File: src/rtl/uart_tx_sched.sv
// uart_tx_sched: round-robin arbiter that shares one UART_tx serializer
// between NUM_REQ byte producers. It also generates the serializer's baud strobe.
// One frame is in flight at a time. Completion is reported back to the
// requester that owned the frame.
module uart_tx_sched #(
    parameter int NUM_REQ = 4,
    parameter int DIV_W   = 16
) (
    input  logic                       clk,
    input  logic                       rst,
    input  logic [NUM_REQ-1:0]         req,
    input  logic [8*NUM_REQ-1:0]       req_data,
    input  logic [DIV_W-1:0]           baud_div,
    output logic [NUM_REQ-1:0]         gnt,
    output logic                       done,
    output logic [$clog2(NUM_REQ)-1:0] done_id,
    output logic                       busy,
    output logic                       trmt,
    output logic [7:0]                 tx_data,
    output logic                       baud_clk,
    input  logic                       tx_done
);

    localparam int ID_W = $clog2(NUM_REQ);

    localparam logic [1:0] IDLE  = 2'd0;
    localparam logic [1:0] ISSUE = 2'd1;
    localparam logic [1:0] WAIT  = 2'd2;

    localparam logic [ID_W:0]    NUM_REQ_X = (ID_W+1)'(NUM_REQ);
    localparam logic [ID_W-1:0]  LAST_ID   = ID_W'(NUM_REQ - 1);
    localparam logic [DIV_W-1:0] DIV_MIN   = DIV_W'(2);

    logic [1:0]         state_reg;
    logic [ID_W-1:0]    rr_ptr_reg;
    logic [ID_W-1:0]    cur_id_reg;
    logic [DIV_W-1:0]   div_q_reg;
    logic [DIV_W-1:0]   baud_cnt_reg;
    logic               tx_done_q_reg;
    logic [7:0]         tx_data_reg;
    logic               trmt_reg;
    logic [NUM_REQ-1:0] gnt_reg;
    logic               done_reg;
    logic [ID_W-1:0]    done_id_reg;

    // Per-requester byte view of the flat data bus.
    logic [7:0] req_byte [NUM_REQ];

    generate
        for (genvar gi = 0; gi < NUM_REQ; gi++) begin : g_req_byte
            assign req_byte[gi] = req_data[8*gi +: 8];
        end
    endgenerate

    // Rotate requests so that bit 0 is the requester at rr_ptr.
    // The lowest set bit of the rotated vector is then the winner.
    logic [2*NUM_REQ-1:0] req_dbl;
    logic [NUM_REQ-1:0]   req_rot;
    logic [ID_W-1:0]      rot_off;
    logic [ID_W:0]        win_sum;
    logic [ID_W-1:0]      winner;
    logic [ID_W-1:0]      next_ptr;
    logic [DIV_W-1:0]     div_sel;
    logic                 baud_hit;
    logic                 tx_done_rise;

    assign req_dbl = {req, req} >> rr_ptr_reg;
    assign req_rot = req_dbl[NUM_REQ-1:0];

    // Priority pick of the first requesting slot after the pointer (lowest offset wins).
    always_comb begin
        rot_off = '0;
        for (int k = NUM_REQ - 1; k >= 0; k--) begin
            if (req_rot[k]) begin
                rot_off = ID_W'(k);
            end
        end
    end

    assign win_sum  = {1'b0, rr_ptr_reg} + {1'b0, rot_off};
    assign winner   = (win_sum >= NUM_REQ_X) ? ID_W'(win_sum - NUM_REQ_X) : win_sum[ID_W-1:0];
    assign next_ptr = (cur_id_reg == LAST_ID) ? '0 : cur_id_reg + 1'b1;

    // Divisors below 2 cannot produce a distinct strobe period, so they are clamped.
    assign div_sel = (baud_div < DIV_MIN) ? DIV_MIN : baud_div;

    assign baud_hit     = (state_reg == WAIT) && (baud_cnt_reg == div_q_reg - DIV_W'(1));
    assign tx_done_rise = tx_done & ~tx_done_q_reg;

    // Edge detector for tx_done. A level left over from the last frame never looks like a rise.
    always_ff @(posedge clk or posedge rst) begin
        if (rst) begin
            tx_done_q_reg <= 1'b0;
        end else begin
            tx_done_q_reg <= tx_done;
        end
    end

    // Scheduler FSM: arbitrate, issue one trmt/gnt pulse, then wait for frame completion.
    always_ff @(posedge clk or posedge rst) begin
        if (rst) begin
            state_reg   <= IDLE;
            rr_ptr_reg  <= '0;
            cur_id_reg  <= '0;
            div_q_reg   <= DIV_MIN;
            tx_data_reg <= 8'h00;
            trmt_reg    <= 1'b0;
            gnt_reg     <= '0;
            done_reg    <= 1'b0;
            done_id_reg <= '0;
        end else begin
            trmt_reg <= 1'b0;
            gnt_reg  <= '0;
            done_reg <= 1'b0;
            case (state_reg)
                IDLE: begin
                    if (|req) begin
                        tx_data_reg <= req_byte[winner];
                        cur_id_reg  <= winner;
                        div_q_reg   <= div_sel;
                        trmt_reg    <= 1'b1;
                        gnt_reg     <= NUM_REQ'(1) << winner;
                        state_reg   <= ISSUE;
                    end
                end
                ISSUE: begin
                    rr_ptr_reg <= next_ptr;
                    state_reg  <= WAIT;
                end
                WAIT: begin
                    if (tx_done_rise) begin
                        done_reg    <= 1'b1;
                        done_id_reg <= cur_id_reg;
                        state_reg   <= IDLE;
                    end
                end
                default: begin
                    state_reg <= IDLE;
                end
            endcase
        end
    end

    // Baud counter: held at 0 until the frame starts, then wraps every div_q cycles.
    always_ff @(posedge clk or posedge rst) begin
        if (rst) begin
            baud_cnt_reg <= '0;
        end else if (state_reg != WAIT) begin
            baud_cnt_reg <= '0;
        end else if (baud_hit) begin
            baud_cnt_reg <= '0;
        end else begin
            baud_cnt_reg <= baud_cnt_reg + DIV_W'(1);
        end
    end

    assign gnt      = gnt_reg;
    assign trmt     = trmt_reg;
    assign tx_data  = tx_data_reg;
    assign done     = done_reg;
    assign done_id  = done_id_reg;
    assign busy     = (state_reg != IDLE);
    assign baud_clk = baud_hit;

endmodule

File: config.mk
export PLATFORM = ihp-sg13g2
export DESIGN_NAME = uart_tx_sched
export DESIGN_NICKNAME = d
export VERILOG_FILES = /design/src/rtl/uart_tx_sched.sv
export SDC_FILE = /design/constraint.sdc
export NUM_CORES = 1
export LEC_CHECK = 0
export BUFFER_PORTS_ARGS = -buffer_cell sg13g2_buf_2
export CORE_MARGIN = 20
export CORE_UTILIZATION = 50
export DETAILED_ROUTE_END_ITERATION = 12
export MAX_ROUTING_LAYER = Metal4
export PLACE_DENSITY = 0.79
export SLEW_MARGIN = 40
export SYNTH_ARGS = -nofsm -noshare
export SYNTH_HDL_FRONTEND = slang
export SYNTH_SLANG_ARGS = --single-unit
File: constraint.sdc
create_clock -name clk -period 1.25 [get_ports clk]
set_clock_uncertainty 0.05 [all_clocks]
set_input_delay 0.0625 -clock clk [delete_from_list [all_inputs] [get_ports clk]]
set_output_delay 0.0625 -clock clk [all_outputs]
set_load 0.01 [all_outputs]
==> results.sh <==
export IMPL_p_per_area_mw_per_mm2=902
export IMPL_synthMostInstantiatedCell="dfrbpq_1"
export IMPL_cts_made_buffers=9
export IMPL_drive_gt1_share_pct=26.2
export IMPL_multi_input_area_mm2=0.00301
export IMPL_pre_cts_ws_ns=-0.254
export IMPL_synth_top_area_share_pct=45.8
export IMPL_yosys_area_top_type="dfrbpq_1"
export IMPL_grt_max_degree=9
export IMPL_fin_hold_ws_ns=0.0730
export IMPL_setup_viol=17
export IMPL_ys_types=34
export IMPL_endpoint_kind="output port"
export IMPL_ys_warn_count=1
export IMPL_syn_num_nets=401
export IMPL_hp_class="input pin to flop"
export IMPL_crit_buf_inv=4
export IMPL_via_per_inst=5.80
export IMPL_htreeDepth=3
export IMPL_hold_violations=0
export IMPL_outcome="complete, but fails checks"
export IMPL_clockRootBuffer="buf_4"
export IMPL_cp_data_arrival_time_ns=1.50
export IMPL_gp_congestion=0.747
export IMPL_vias=3168
export IMPL_area_growth_pct=35.0
export IMPL_finalCritPeriodShare_pct=129
export IMPL_n_antenna_cell=0
export IMPL_tightest_slew_ns=0.232
export IMPL_setup_ws_ns=-0.366
export IMPL_avgSynthCellArea_um2=17.0
export IMPL_fin_cells=546
export IMPL_final_util_pct=69.5
export IMPL_chipWidth_um=149
export IMPL_nNetsFinal=596
export IMPL_clock_path_buffers=2
export IMPL_seq_area_mm2=0.00271
export IMPL_rows=28
export IMPL_coreArea_mm2=0.0114
export IMPL_crit_fanout=4
export IMPL_slowest_delay_ns=0.20
export IMPL_maxSlewViolCount=0
export IMPL_die_h_um=149
export IMPL_fillers=516
export IMPL_cts_tree="built"
export IMPL_path_delay_family="simple AND/OR/NAND/NOR gates"
export IMPL_p_leak_nw=280
export IMPL_cts_clk_slew_worst_paths_ns=0.06
export IMPL_path_cells="nor4_2, nand4_1, buf_2, buf_1, nor4_2, nor4_2, buf_1, nor4_2, buf_2"
export IMPL_ioPinCount=73
export IMPL_netlist_area_mm2=0.00589
export IMPL_wl_mm=13.5
export IMPL_synth_commonest_cells="55 x dfrbpq_1, 37 x nand2_1, 32 x mux2_1, 32 x o21ai_1, 18 x nor2b_1"
export IMPL_grt_ovfl_total=0
export IMPL_period_minus_slack_ns=1.62
export IMPL_drc_errors=0
export IMPL_die_area_mm2=0.0221
export IMPL_synth_area_top_cells="dfrbpq_1 46%, mux2_1 9.9%, o21ai_1 4.9%, nand2_1 4.6%, xnor2_1 4.2%"
export IMPL_grt_pass1_wl_mm=20.9
export IMPL_place_inst=499
export IMPL_crit_required_ns=1.14
export IMPL_rsz0062_at_grt="yes"
export IMPL_fmax_ghz=0.619
export IMPL_worst_path_most_repeated_cell="nor4_2"
export IMPL_final_antenna_net_count=0
export IMPL_start_util_pct=51.5
export IMPL_violations="negative setup slack"
export IMPL_vdd_drop_max_uv=11800
export IMPL_slowest_stage="dfrbpq_2"
export IMPL_ys_ff_latch=55
export IMPL_hpwlAfterDp_mm=10.4
export IMPL_tapCellCount=0
export IMPL_synthCells=346
export IMPL_worstSkewPairLatency_ns=0.24
export IMPL_max_slew_margin_rel_pct=90.8
export IMPL_ys_flop_type="dfrbpq_1"
export IMPL_cap_violations=0
export IMPL_grt_pass1_vias=3163
export IMPL_ys_seq_area_share_pct=45.8
export IMPL_grt_usage_pct=11.9
export IMPL_start_kind="flop"
export IMPL_wl_per_cell_um=24.8
export IMPL_io_buffers=72
export IMPL_antenna_found_initial=0
export IMPL_first_pass_iters=4
export IMPL_dr_first_iter_drc_count=178
export IMPL_drv_fanout=0
export IMPL_path_class="flop to output port"
export IMPL_cts_sinks=55
[where the power goes]
| group | internal (mW) | total [mW] | switching [mW] |
|---|---|---|---|
| clock network | 0.322 | 0.724 | 0.402 |
| registers | 3.23 | 3.51 | 0.285 |
| logic | 1.56 | 2.93 | 1.37 |
| total | 5.11 | 7.17 | 2.06 |
[through the flow]
step / TNS, ns / area [µm²] / power, mW
floorplan: -1.39 / 5900 / 5.11
global placement: -2.57 / 7210 / 6.05
detailed placement: -4.13 / 7210 / 6.15
CTS: -3.82 / 7740 / 6.92
global route: -6.36 / 7950 / 7.56
finish: -5.04 / 7950 / 7.17
[worst paths after layout]
| check | endpoint | startpoint | cells after the start | slack [ns] |
|---|---|---|---|---|
| min reg2reg | tx_data[2]$_DFFE_PP0P_ | tx_data[2]$_DFFE_PP0P_ | 2 | 0.24 |
| min in group asynchronous | baud_cnt_reg[1]$_DFF_PP0_ | rst | 3 | 0.39 |
| min | tx_data[3]$_DFFE_PP0P_ | req_data[11] | 4 | 0.07 |
| max reg2reg | baud_cnt_reg[2]$_DFF_PP0_ | div_q_reg[6]$_DFFE_PP0P_ | 10 | -0.32 |
| max | baud_clk | div_q_reg[6]$_DFFE_PP0P_ | 9 | -0.37 |
| max in group asynchronous | div_q_reg[12]$_DFFE_PP0P_ | rst | 5 | 0.39 |
[worst register-to-register path: cells and delay by family (launching register included)]
family,cells,stage delay (ns)
flip-flops,1,0.20
AO/OA/AOI/OAI,2,0.23
AND/OR/NAND/NOR,4,0.54
buffers and inverters,4,0.45
[placed cells by master, fill, tap and decap left out, types with 2 or more instances in the layout]
| cell type | synthesis | final |
|---|---|---|
| buf_1 | 9 | 88 |
| buf_2 | 0 | 84 |
| dfrbpq_1 | 55 | 49 |
| nand2_1 | 37 | 37 |
| o21ai_1 | 32 | 32 |
| mux2_1 | 32 | 32 |
| dlygate4sd3_1 | 0 | 18 |
| xnor2_1 | 17 | 17 |
| inv_1 | 17 | 16 |
| nor2_1 | 15 | 15 |
| a21oi_2 | 11 | 14 |
| nor2b_1 | 18 | 13 |
| nand3_1 | 13 | 13 |
| buf_4 | 0 | 12 |
| nand2b_1 | 10 | 10 |
| nor3_1 | 8 | 8 |
| nand4_1 | 8 | 8 |
| buf_8 | 2 | 7 |
| nor4_1 | 9 | 6 |
| a21oi_1 | 9 | 6 |
| nor2b_2 | 1 | 6 |
| xor2_1 | 6 | 6 |
| dfrbpq_2 | 0 | 6 |
| a221oi_1 | 5 | 5 |
| a22oi_1 | 5 | 5 |
| nor4_2 | 2 | 5 |
| and4_1 | 5 | 5 |
| and2_1 | 4 | 4 |
| or2_1 | 3 | 3 |
| mux2_2 | 2 | 2 |
| or4_1 | 2 | 2 |
| nand3b_1 | 2 | 2 |
| or3_1 | 2 | 2 |
| buf_16 | 1 | 2 |
[kinds of logic (layout without fill, tap and decap cells)]
group	after synthesis	count (layout)	synth area share (%)
multiplexers	34	34	10.5
XOR/XNOR	23	23	5.67
AND/OR/NAND/NOR	142	142	22.4
flip-flops	55	55	45.8
buffers and inverters	29	229	4.25
AO/OA/AOI/OAI	63	63	11.4
[metal layers]
layer | wire length, µm | global-route usage, % | vias up
Metal1 | - | - | 1660
Metal2 | 7440 | 22.7 | 1430
Metal3 | 5530 | 12.5 | 78
Metal5 | 0 | - | -
Metal4 | 585 | 0.170 | 0
[repair_timing]
item | in CTS | in global routing
endpoints found under the setup margin | 27 | 28
resized for setup | 7 | 20
pin swaps | 12 | 30
setup buffers | 4 | 10
hold buffers | 17 | 1
hold endpoints to repair | 17 | 2
[area by class of cell]
cell class                      count  share of cell area (%)
Clock buffer                       15                    2.19
Clock inverter                      1                  0.0685
Inverter                           17                    1.26
Multi-Input combinational cell    262                    37.9
Sequential cell                    55                    34.0
Timing Repair Buffer              196                    24.5
No activity file was read; power rests on OpenSTA's default activity.
